### src/rtl/am29xx_pkg.sv
// am29xx_pkg
// Shared encodings for the Am2901-compatible ALU slice fields (source
// operand select I2:0, function I5:3, destination I8:6) plus a small helper
// used to tell arithmetic functions from logic functions.
package am29xx_pkg;

  // Operand source select (R,S pair) on I2:0
  localparam logic [2:0] SRC_AQ = 3'd0;
  localparam logic [2:0] SRC_AB = 3'd1;
  localparam logic [2:0] SRC_ZQ = 3'd2;
  localparam logic [2:0] SRC_ZB = 3'd3;
  localparam logic [2:0] SRC_ZA = 3'd4;
  localparam logic [2:0] SRC_DA = 3'd5;
  localparam logic [2:0] SRC_DQ = 3'd6;
  localparam logic [2:0] SRC_DZ = 3'd7;

  // ALU function on I5:3
  localparam logic [2:0] OP_ADD  = 3'd0;  // R + S + cin
  localparam logic [2:0] OP_SUBR = 3'd1;  // S + ~R + cin
  localparam logic [2:0] OP_SUBS = 3'd2;  // R + ~S + cin
  localparam logic [2:0] OP_OR   = 3'd3;
  localparam logic [2:0] OP_AND  = 3'd4;
  localparam logic [2:0] OP_NOTRS = 3'd5;
  localparam logic [2:0] OP_EXOR = 3'd6;
  localparam logic [2:0] OP_EXNOR = 3'd7;

  // Destination control on I8:6
  localparam logic [2:0] DST_QREG  = 3'd0;
  localparam logic [2:0] DST_NOP   = 3'd1;
  localparam logic [2:0] DST_RAMA  = 3'd2;
  localparam logic [2:0] DST_RAMF  = 3'd3;
  localparam logic [2:0] DST_RAMQD = 3'd4;
  localparam logic [2:0] DST_RAMD  = 3'd5;
  localparam logic [2:0] DST_RAMQU = 3'd6;
  localparam logic [2:0] DST_RAMU  = 3'd7;

  // True for the three adder-based functions
  function automatic logic is_arith(input logic [2:0] op);
    return (op == OP_ADD) || (op == OP_SUBR) || (op == OP_SUBS);
  endfunction

endpackage

### src/rtl/am2901_slice.sv
// am2901_slice
// 4-bit Am2901-compatible ALU slice: 16x4 register file, Q register,
// operand source mux, 8-function ALU, destination/shift network.
// Ports:
//   clock, reset_n          rising-edge clock, synchronous active-low reset
//   din, a, b               D input, register file read addresses A and B
//   src, op, dest           microinstruction fields I2:0, I5:3, I8:6
//   cin                     carry in
//   q0_in/q3_in/ram0_in/ram3_in   shift-in pins
//   yout, cout, f0, f3, ovr       Y output and flags (combinational)
//   q0_out/q3_out/ram0_out/ram3_out  shift-out pins (combinational)
module am2901_slice
  import am29xx_pkg::*;
(
  input  logic       clock,
  input  logic       reset_n,
  input  logic [3:0] din,
  input  logic [3:0] a,
  input  logic [3:0] b,
  input  logic [2:0] src,
  input  logic [2:0] op,
  input  logic [2:0] dest,
  input  logic       cin,
  input  logic       q0_in,
  input  logic       q3_in,
  input  logic       ram0_in,
  input  logic       ram3_in,
  output logic [3:0] yout,
  output logic       cout,
  output logic       f0,
  output logic       f3,
  output logic       ovr,
  output logic       q0_out,
  output logic       q3_out,
  output logic       ram0_out,
  output logic       ram3_out
);

  logic [3:0] ram_r [16];
  logic [3:0] q_r;

  logic [3:0] a_s, b_s, r_s, s_s;
  logic [3:0] opa_s, opb_s, f_s;
  logic [3:0] lo_s;
  logic [1:0] hi_s;
  logic       c4_s, ovr_s;
  logic       ram_we_s, q_we_s;
  logic [3:0] ram_wd_s, q_wd_s;

  assign a_s = ram_r[a];
  assign b_s = ram_r[b];

  // Operand source mux selecting the R and S operands
  always_comb begin
    r_s = 4'h0;
    s_s = 4'h0;
    case (src)
      SRC_AQ:  begin r_s = a_s;  s_s = q_r;  end
      SRC_AB:  begin r_s = a_s;  s_s = b_s;  end
      SRC_ZQ:  begin r_s = 4'h0; s_s = q_r;  end
      SRC_ZB:  begin r_s = 4'h0; s_s = b_s;  end
      SRC_ZA:  begin r_s = 4'h0; s_s = a_s;  end
      SRC_DA:  begin r_s = din;  s_s = a_s;  end
      SRC_DQ:  begin r_s = din;  s_s = q_r;  end
      SRC_DZ:  begin r_s = din;  s_s = 4'h0; end
      default: begin r_s = 4'h0; s_s = 4'h0; end
    endcase
  end

  // ALU core; the adder is split at bit 3 so the carry into the sign bit is
  // available for the overflow flag
  always_comb begin
    opa_s = r_s;
    opb_s = s_s;
    f_s   = 4'h0;
    c4_s  = 1'b0;
    ovr_s = 1'b0;
    lo_s  = 4'h0;
    hi_s  = 2'b00;
    case (op)
      OP_SUBR: opa_s = ~r_s;
      OP_SUBS: opb_s = ~s_s;
      default: opa_s = r_s;
    endcase
    if (is_arith(op)) begin
      lo_s  = {1'b0, opa_s[2:0]} + {1'b0, opb_s[2:0]} + {3'b000, cin};
      hi_s  = {1'b0, opa_s[3]} + {1'b0, opb_s[3]} + {1'b0, lo_s[3]};
      f_s   = {hi_s[0], lo_s[2:0]};
      c4_s  = hi_s[1];
      ovr_s = hi_s[1] ^ lo_s[3];
    end else begin
      case (op)
        OP_OR:    f_s = r_s | s_s;
        OP_AND:   f_s = r_s & s_s;
        OP_NOTRS: f_s = ~r_s & s_s;
        OP_EXOR:  f_s = r_s ^ s_s;
        OP_EXNOR: f_s = ~(r_s ^ s_s);
        default:  f_s = 4'h0;
      endcase
    end
  end

  // Destination decode: Y select plus register file / Q write data
  always_comb begin
    yout     = f_s;
    ram_we_s = 1'b0;
    q_we_s   = 1'b0;
    ram_wd_s = f_s;
    q_wd_s   = f_s;
    case (dest)
      DST_QREG:  q_we_s = 1'b1;
      DST_NOP:   q_we_s = 1'b0;
      DST_RAMA:  begin yout = a_s; ram_we_s = 1'b1; end
      DST_RAMF:  ram_we_s = 1'b1;
      DST_RAMQD: begin
        ram_we_s = 1'b1;
        q_we_s   = 1'b1;
        ram_wd_s = {ram3_in, f_s[3:1]};
        q_wd_s   = {q3_in, q_r[3:1]};
      end
      DST_RAMD:  begin ram_we_s = 1'b1; ram_wd_s = {ram3_in, f_s[3:1]}; end
      DST_RAMQU: begin
        ram_we_s = 1'b1;
        q_we_s   = 1'b1;
        ram_wd_s = {f_s[2:0], ram0_in};
        q_wd_s   = {q_r[2:0], q0_in};
      end
      DST_RAMU:  begin ram_we_s = 1'b1; ram_wd_s = {f_s[2:0], ram0_in}; end
      default:   ram_we_s = 1'b0;
    endcase
  end

  // Register file and Q state, cleared by reset
  always_ff @(posedge clock) begin
    if (!reset_n) begin
      for (int i = 0; i < 16; i++) ram_r[i] <= 4'h0;
      q_r <= 4'h0;
    end else begin
      if (ram_we_s) ram_r[b] <= ram_wd_s;
      if (q_we_s)   q_r <= q_wd_s;
    end
  end

  assign cout     = c4_s;
  assign ovr      = ovr_s;
  assign f0       = (f_s == 4'h0);
  assign f3       = f_s[3];
  assign ram0_out = f_s[0];
  assign ram3_out = f_s[3];
  assign q0_out   = q_r[0];
  assign q3_out   = q_r[3];

endmodule

### src/rtl/am2909_slice.sv
// am2909_slice
// 4-bit Am2909/Am2911-compatible microprogram sequencer slice: PC, address
// register, 4-deep stack with wrapping pointer, source mux and incrementer.
// Ports:
//   clock, reset_n         rising-edge clock, synchronous active-low reset
//   din, rin, orin         D, R and OR inputs (rin/orin unused when SEQ_2911=1)
//   s0, s1                 source select (0 PC, 1 AR, 2 stack top, 3 D)
//   zero_n                 low forces the address output to zero
//   cin                    incrementer carry in
//   re_n, fe_n, pup        AR load, stack enable, push/pop direction
//   yout, cout             microaddress and incrementer carry out
module am2909_slice #(
  parameter bit SEQ_2911 = 1'b0
) (
  input  logic       clock,
  input  logic       reset_n,
  input  logic [3:0] din,
  input  logic [3:0] rin,
  input  logic [3:0] orin,
  input  logic       s0,
  input  logic       s1,
  input  logic       zero_n,
  input  logic       cin,
  input  logic       re_n,
  input  logic       fe_n,
  input  logic       pup,
  output logic [3:0] yout,
  output logic       cout
);

  logic [3:0] pc_r, ar_r;
  logic [1:0] sp_r;
  logic [3:0] stack_r [4];

  logic [3:0] mux_s, or_s, ar_d_s, y_s, inc_s;
  logic       co_s;
  logic [1:0] sp_up_s, sp_dn_s;

  // The 2911 shares one pin for D and R and has no OR inputs
  assign ar_d_s  = SEQ_2911 ? din : rin;
  assign or_s    = SEQ_2911 ? 4'h0 : orin;
  assign sp_up_s = sp_r + 2'd1;
  assign sp_dn_s = sp_r - 2'd1;

  // Address source mux, OR merge, zero force and incrementer
  always_comb begin
    mux_s = pc_r;
    case ({s1, s0})
      2'd0:    mux_s = pc_r;
      2'd1:    mux_s = ar_r;
      2'd2:    mux_s = stack_r[sp_r];
      2'd3:    mux_s = din;
      default: mux_s = pc_r;
    endcase
    if (zero_n) begin
      y_s = mux_s | or_s;
    end else begin
      y_s = 4'h0;
    end
    {co_s, inc_s} = {1'b0, y_s} + {4'h0, cin};
  end

  // PC, AR and stack state; a push stores the PC value from before this edge
  always_ff @(posedge clock) begin
    if (!reset_n) begin
      pc_r <= 4'h0;
      ar_r <= 4'h0;
      sp_r <= 2'd0;
      for (int i = 0; i < 4; i++) stack_r[i] <= 4'h0;
    end else begin
      pc_r <= inc_s;
      if (!re_n) ar_r <= ar_d_s;
      if (!fe_n) begin
        if (pup) begin
          sp_r <= sp_up_s;
          stack_r[sp_up_s] <= pc_r;
        end else begin
          sp_r <= sp_dn_s;
        end
      end
    end
  end

  assign yout = y_s;
  assign cout = co_s;

endmodule

### src/rtl/am29xx_slices.sv
// am29xx_slices
// Bit-slice kit: one Am2901-compatible ALU slice (alu_* ports) and one
// Am2909/Am2911-compatible sequencer slice (seq_* ports) sharing clock and
// synchronous active-low reset. SEQ_2911 selects the sequencer variant.
// All outputs are continuously driven.
module am29xx_slices
  import am29xx_pkg::*;
#(
  parameter bit SEQ_2911 = 1'b0
) (
  input  logic       clock,
  input  logic       reset_n,
  input  logic [3:0] alu_din,
  input  logic [3:0] alu_a,
  input  logic [3:0] alu_b,
  input  logic [2:0] alu_src,
  input  logic [2:0] alu_op,
  input  logic [2:0] alu_dest,
  input  logic       alu_cin,
  input  logic       alu_q0_in,
  input  logic       alu_q3_in,
  input  logic       alu_ram0_in,
  input  logic       alu_ram3_in,
  output logic [3:0] alu_yout,
  output logic       alu_cout,
  output logic       alu_f0,
  output logic       alu_f3,
  output logic       alu_ovr,
  output logic       alu_q0_out,
  output logic       alu_q3_out,
  output logic       alu_ram0_out,
  output logic       alu_ram3_out,
  input  logic [3:0] seq_din,
  input  logic [3:0] seq_rin,
  input  logic [3:0] seq_orin,
  input  logic       seq_s0,
  input  logic       seq_s1,
  input  logic       seq_zero_n,
  input  logic       seq_cin,
  input  logic       seq_re_n,
  input  logic       seq_fe_n,
  input  logic       seq_pup,
  output logic [3:0] seq_yout,
  output logic       seq_cout
);

  am2901_slice u_alu (
    .clock    (clock),
    .reset_n  (reset_n),
    .din      (alu_din),
    .a        (alu_a),
    .b        (alu_b),
    .src      (alu_src),
    .op       (alu_op),
    .dest     (alu_dest),
    .cin      (alu_cin),
    .q0_in    (alu_q0_in),
    .q3_in    (alu_q3_in),
    .ram0_in  (alu_ram0_in),
    .ram3_in  (alu_ram3_in),
    .yout     (alu_yout),
    .cout     (alu_cout),
    .f0       (alu_f0),
    .f3       (alu_f3),
    .ovr      (alu_ovr),
    .q0_out   (alu_q0_out),
    .q3_out   (alu_q3_out),
    .ram0_out (alu_ram0_out),
    .ram3_out (alu_ram3_out)
  );

  am2909_slice #(.SEQ_2911(SEQ_2911)) u_seq (
    .clock   (clock),
    .reset_n (reset_n),
    .din     (seq_din),
    .rin     (seq_rin),
    .orin    (seq_orin),
    .s0      (seq_s0),
    .s1      (seq_s1),
    .zero_n  (seq_zero_n),
    .cin     (seq_cin),
    .re_n    (seq_re_n),
    .fe_n    (seq_fe_n),
    .pup     (seq_pup),
    .yout    (seq_yout),
    .cout    (seq_cout)
  );

endmodule

### config.mk
export PLATFORM = ihp-sg13g2
export DESIGN_NAME = am29xx_slices
export DESIGN_NICKNAME = d
export VERILOG_FILES = /design/src/rtl/am29xx_pkg.sv /design/src/rtl/am2901_slice.sv /design/src/rtl/am2909_slice.sv /design/src/rtl/am29xx_slices.sv
export SDC_FILE = /design/constraint.sdc
export NUM_CORES = 1
export LEC_CHECK = 0
export BUFFER_PORTS_ARGS = -buffer_cell sg13g2_buf_2
export CAP_MARGIN = 5
export CORE_AREA = 18 18 171 174
export DETAILED_ROUTE_END_ITERATION = 8
export DIE_AREA = 0 0 189 192
export PLACE_DENSITY = 0.79
export SLEW_MARGIN = 20
export SYNTH_ARGS = -nofsm -noshare
export SYNTH_HDL_FRONTEND = slang
export SYNTH_SLANG_ARGS = --single-unit
### constraint.sdc
create_clock -name clock -period 3.5 [get_ports clock]
set_clock_uncertainty 0.15 [all_clocks]
set_input_delay 0.7 -clock clock [delete_from_list [all_inputs] [get_ports clock]]
set_output_delay 0.7 -clock clock [all_outputs]
set_load 0.02 [all_outputs]
==> metrics.md <==
| Metric | Value |
|---|---|
| Pint | between 2 and 2.5 mW |
| GRT overflow | 0 |
| Register area share after synthesis | approximately 37% |
| Worst path required time | around 2700 ps |
| Initial Util | around 53% |
| Inserted Clock Buffers | 17 |
| Critical path launch point type | primary input |
| Post-DRT Antenna Nets | 0 |
| NetSw | a little under 600 µW |
| Mapped Area | roughly 13,000 µm² |
| Total Routing Usage GR | 10.06% |
| Clock Path Buffers | 2 |
| Die area | 36,290 µm² |
| Tapcells | 0 |
| Metal3 Use GR | around 14% |
| CTS tree | done |
| Main flop type after synthesis | dfrbpq_1 |
| Skew-Pair Late Insertion Delay | about 290 ps |
| DPL Wire Length | 21,070 µm |
| Commonest cells in the netlist | o21ai_1, dfrbpq_1, nand2_1 |
| WP data arrival | between 3000 and 4000 ps |
| Area occupied by multi-input gates | between 7000 and 8000 µm² |
| Number of antenna violations at the first check in global routing | 0 |
| Share of cells above drive strength 1 | 13.10% |
| Diodes inserted | 0 |
| Violated checks | max-fanout violations, negative setup slack |
| Worst path most repeated cell | buf_1 |
| I/O Pins | 64 |
| Synth warnings | 1 |
| Max-cap violations | 0 |
| Drt first pass iters | 5 |
| Post-synthesis cell count | between 800 and 900 |
| DRC Markers | 0 |
| Clk pwr share | about a third |
| Clock root buffer | buf_8 |
| Critical path endpoint category | primary output |
| Least-Margin Pin Slew | 801.0 ps |
| GRT busiest layer | Metal2 |
| Register share of total power | 51.0% |
| Largest net degree at the start of global routing | 17 |
| Clk sinks | 96 |
| Top area cells in the synthesized netlist | dfrbpq_1, mux4_1, o21ai_1 |
| Slew margin rel. | approximately 68% |
| Core area | approximately 24,000 µm² |
| Post-route clock period utilization | 113.7% |
| Final min period | about 4000 ps |
| FMAX | roughly 250 MHz |
| Max-slew violations | 0 |
| Die Wd | between 150 and 200 µm |
| CTS clk-pin slew, worst paths | 30 ps |
| Final GP Congestion | between 0.4 and 0.5 |
| CP max FO | 8 |
| HP Class | flip-flop to flip-flop |
| Netlist cell types | 39 |
| Metal2 usage | 27.03% |
| Synth area leader | dfrbpq_1 |
| Total wire length | between 20,000 and 30,000 µm |
| Fill count | around 1,100 |
| Placed cells | approximately 1,100 |
| Global-route wire length before repair | 42,640 µm |
| Worst VDD drop | 8.440 mV |
| Routed vias/inst | approximately 6.3 |
| Fin worst setup slack | -478.7 ps |
| # setup viols final | 33 |
| RSZ-0062 raised after global routing | yes |
| Outcome | complete, but fails checks |
| Vias in the first global route | between 6,000 and 7,000 |
| CP max stage cell | nor4_2 |
| Final TNS setup | -3760 ps |
| Critical path cell sequence | buf_16 > buf_8 > mux2_1 > nor2_2 > nor4_2 > buf_1 > a21o_1 > o21ai_1 > o21ai_1 > buf_2 > a221oi_1 > nor4_2 > buf_2 > a21oi_2 > or3_1 > buf_1 > nand3_1 > nand3b_1 > nand2_1 > nand3b_1 > buf_1 > inv_4 > buf_8 |
| Layout Nets | 1,133 |
| WL/cell | 25.21 µm |
| Hold_buf cts | 0 |
| Rows | roughly 40 |
| GR Layer Usage Metal4 | less than 1% |
| PD cells | 194.2 nW/µm² |
| Storage element area | about 4700 µm² |
| Sw Ratio | approximately 19% |
| DIE HEIGHT | 192 µm |
| Critical path class | primary input to primary output |
| P&R area growth vs syn | 23.63% |
| Via count | 6,859 |
| Initial DRC count | 463 |
| Final hold viol count | 0 |
| Post-route insts no fill | ~1,100 |
| Avg Cell Area, Syn | ~16 µm² |
| Pleak | between 600 and 700 nW |
| Comb pwr share | between 10% and 20% |
| Max-fanout violation count | 1 |
| Most numerous cell in the Yosys netlist | o21ai_1 |
| Synth top area share | 37.17% |
| Synth Register Bits | 96 |
| Port Buf Inserts | 63 |
| CP max stage delay | 200 ps |
| H-tree depth | 4 |
[power groups by stage]
stage | clock network, mW | logic (mW) | registers (mW)
after global placement | 0 | 0.434 | 1.56
after detailed placement | 0 | 0.440 | 1.56
final | 1.00 | 0.485 | 1.55
after CTS | 1.01 | 0.455 | 1.55
after global routing | 1.05 | 0.524 | 1.55
after floorplan | 0 | 0.320 | 1.55
[flip-flops by register name, summed over array words and instances (netlist names), named ones only]
| name | cells |
|---|---|
| u_seq.stack_r | 16 |
| u_seq.ar_r | 4 |
| u_alu.ram_r | 64 |
| u_seq.sp_r | 2 |
| u_seq.pc_r | 4 |
| u_alu.q_r | 4 |
[logic make-up (layout without fill, tap and decap cells)]
| group | after synthesis | count (layout) | synth area share, % |
|---|---|---|---|
| other | 1 | 96 | 0.05737 |
| buffers and inverters | 110 | 290 | 7.343 |
| flip-flops | 96 | 96 | 37.17 |
| AO/OA/AOI/OAI | 168 | 168 | 12.83 |
| multiplexers | 81 | 81 | 17.45 |
| XOR/XNOR | 11 | 11 | 1.262 |
| AND/OR/NAND/NOR | 342 | 342 | 23.88 |
[area by class of cell]
type	count	area share, %
tie cells	96	4.454
multi-input cells	602	45.17
flip-flops and latches	96	30.07
clock buffers	17	4.791
inverters	28	1.021
repair buffers	245	14.50
[cell usage in the layout (no fill, tap or decap), drive strengths merged]
cell type  instances
nand3b             6
nand2b            27
nand4              7
tiehi             96
or4                3
mux2              44
xor2               3
mux4              37
nand3             69
and3               7
and4               2
xnor2              8
nor4              10
a22oi              9
nor2b              6
nand2             77
a221oi            11
o21ai            102
nor3              22
or2               16
or3                1
nor2              63
and2              26
a21oi             41
dfrbpq            96
buf              262
a21o               5
inv               28
[metal layers]
layer   vias to the layer above  wire [µm]
Metal1                     3444          -
Metal2                     3111      14450
Metal3                      300      11060
Metal5                        -         58
Metal4                        4       1756
[worst paths after layout]
check                           start  depth (start not counted)                  end  slack (ps)
setup / recovery             alu_a[3]                         23               alu_f3        -480
hold / removal    u_seq.stack_r[1][3]                          2  u_seq.stack_r[1][3]         140
setup reg to reg   u_alu.ram_r[14][0]                         25    u_alu.ram_r[8][2]         290
hold reg to reg   u_seq.stack_r[1][3]                          2  u_seq.stack_r[1][3]         140
[worst max-delay path, delay by kind of cell]
kind	cells	cell delay, ps
multiplexers	1	140
AO/OA/AOI/OAI	5	490
buffers and inverters	9	860
AND/OR/NAND/NOR	8	950
[per-stage QoR]
| stage | instance area [µm²] | utilization [%] | hold WS [ps] | power (mW) | worst slack, ps |
|---|---|---|---|---|---|
| 2_1_floorplan | 13400 | - | 116.4 | 1.872 | -224.3 |
| 3_3_place_gp | 14540 | 61.47 | 127.9 | 1.997 | -420.0 |
| 3_5_place_dp | 14540 | 61.47 | 131.9 | 2.003 | -473.2 |
| 4_1_cts | 15470 | 65.39 | 139.3 | 3.015 | -385.4 |
| 5_1_grt | 15640 | 66.12 | 163.2 | 3.125 | -670.4 |
| 6_report | 15640 | 66.12 | 137.3 | 3.038 | -478.7 |
[timing repair]
item                                    CTS  global route
setup buffers                            11             7
pin swaps                                18            20
gates resized for setup                  12            17
endpoints found under the setup margin   36            43
(Power assumes the default switching activity.)
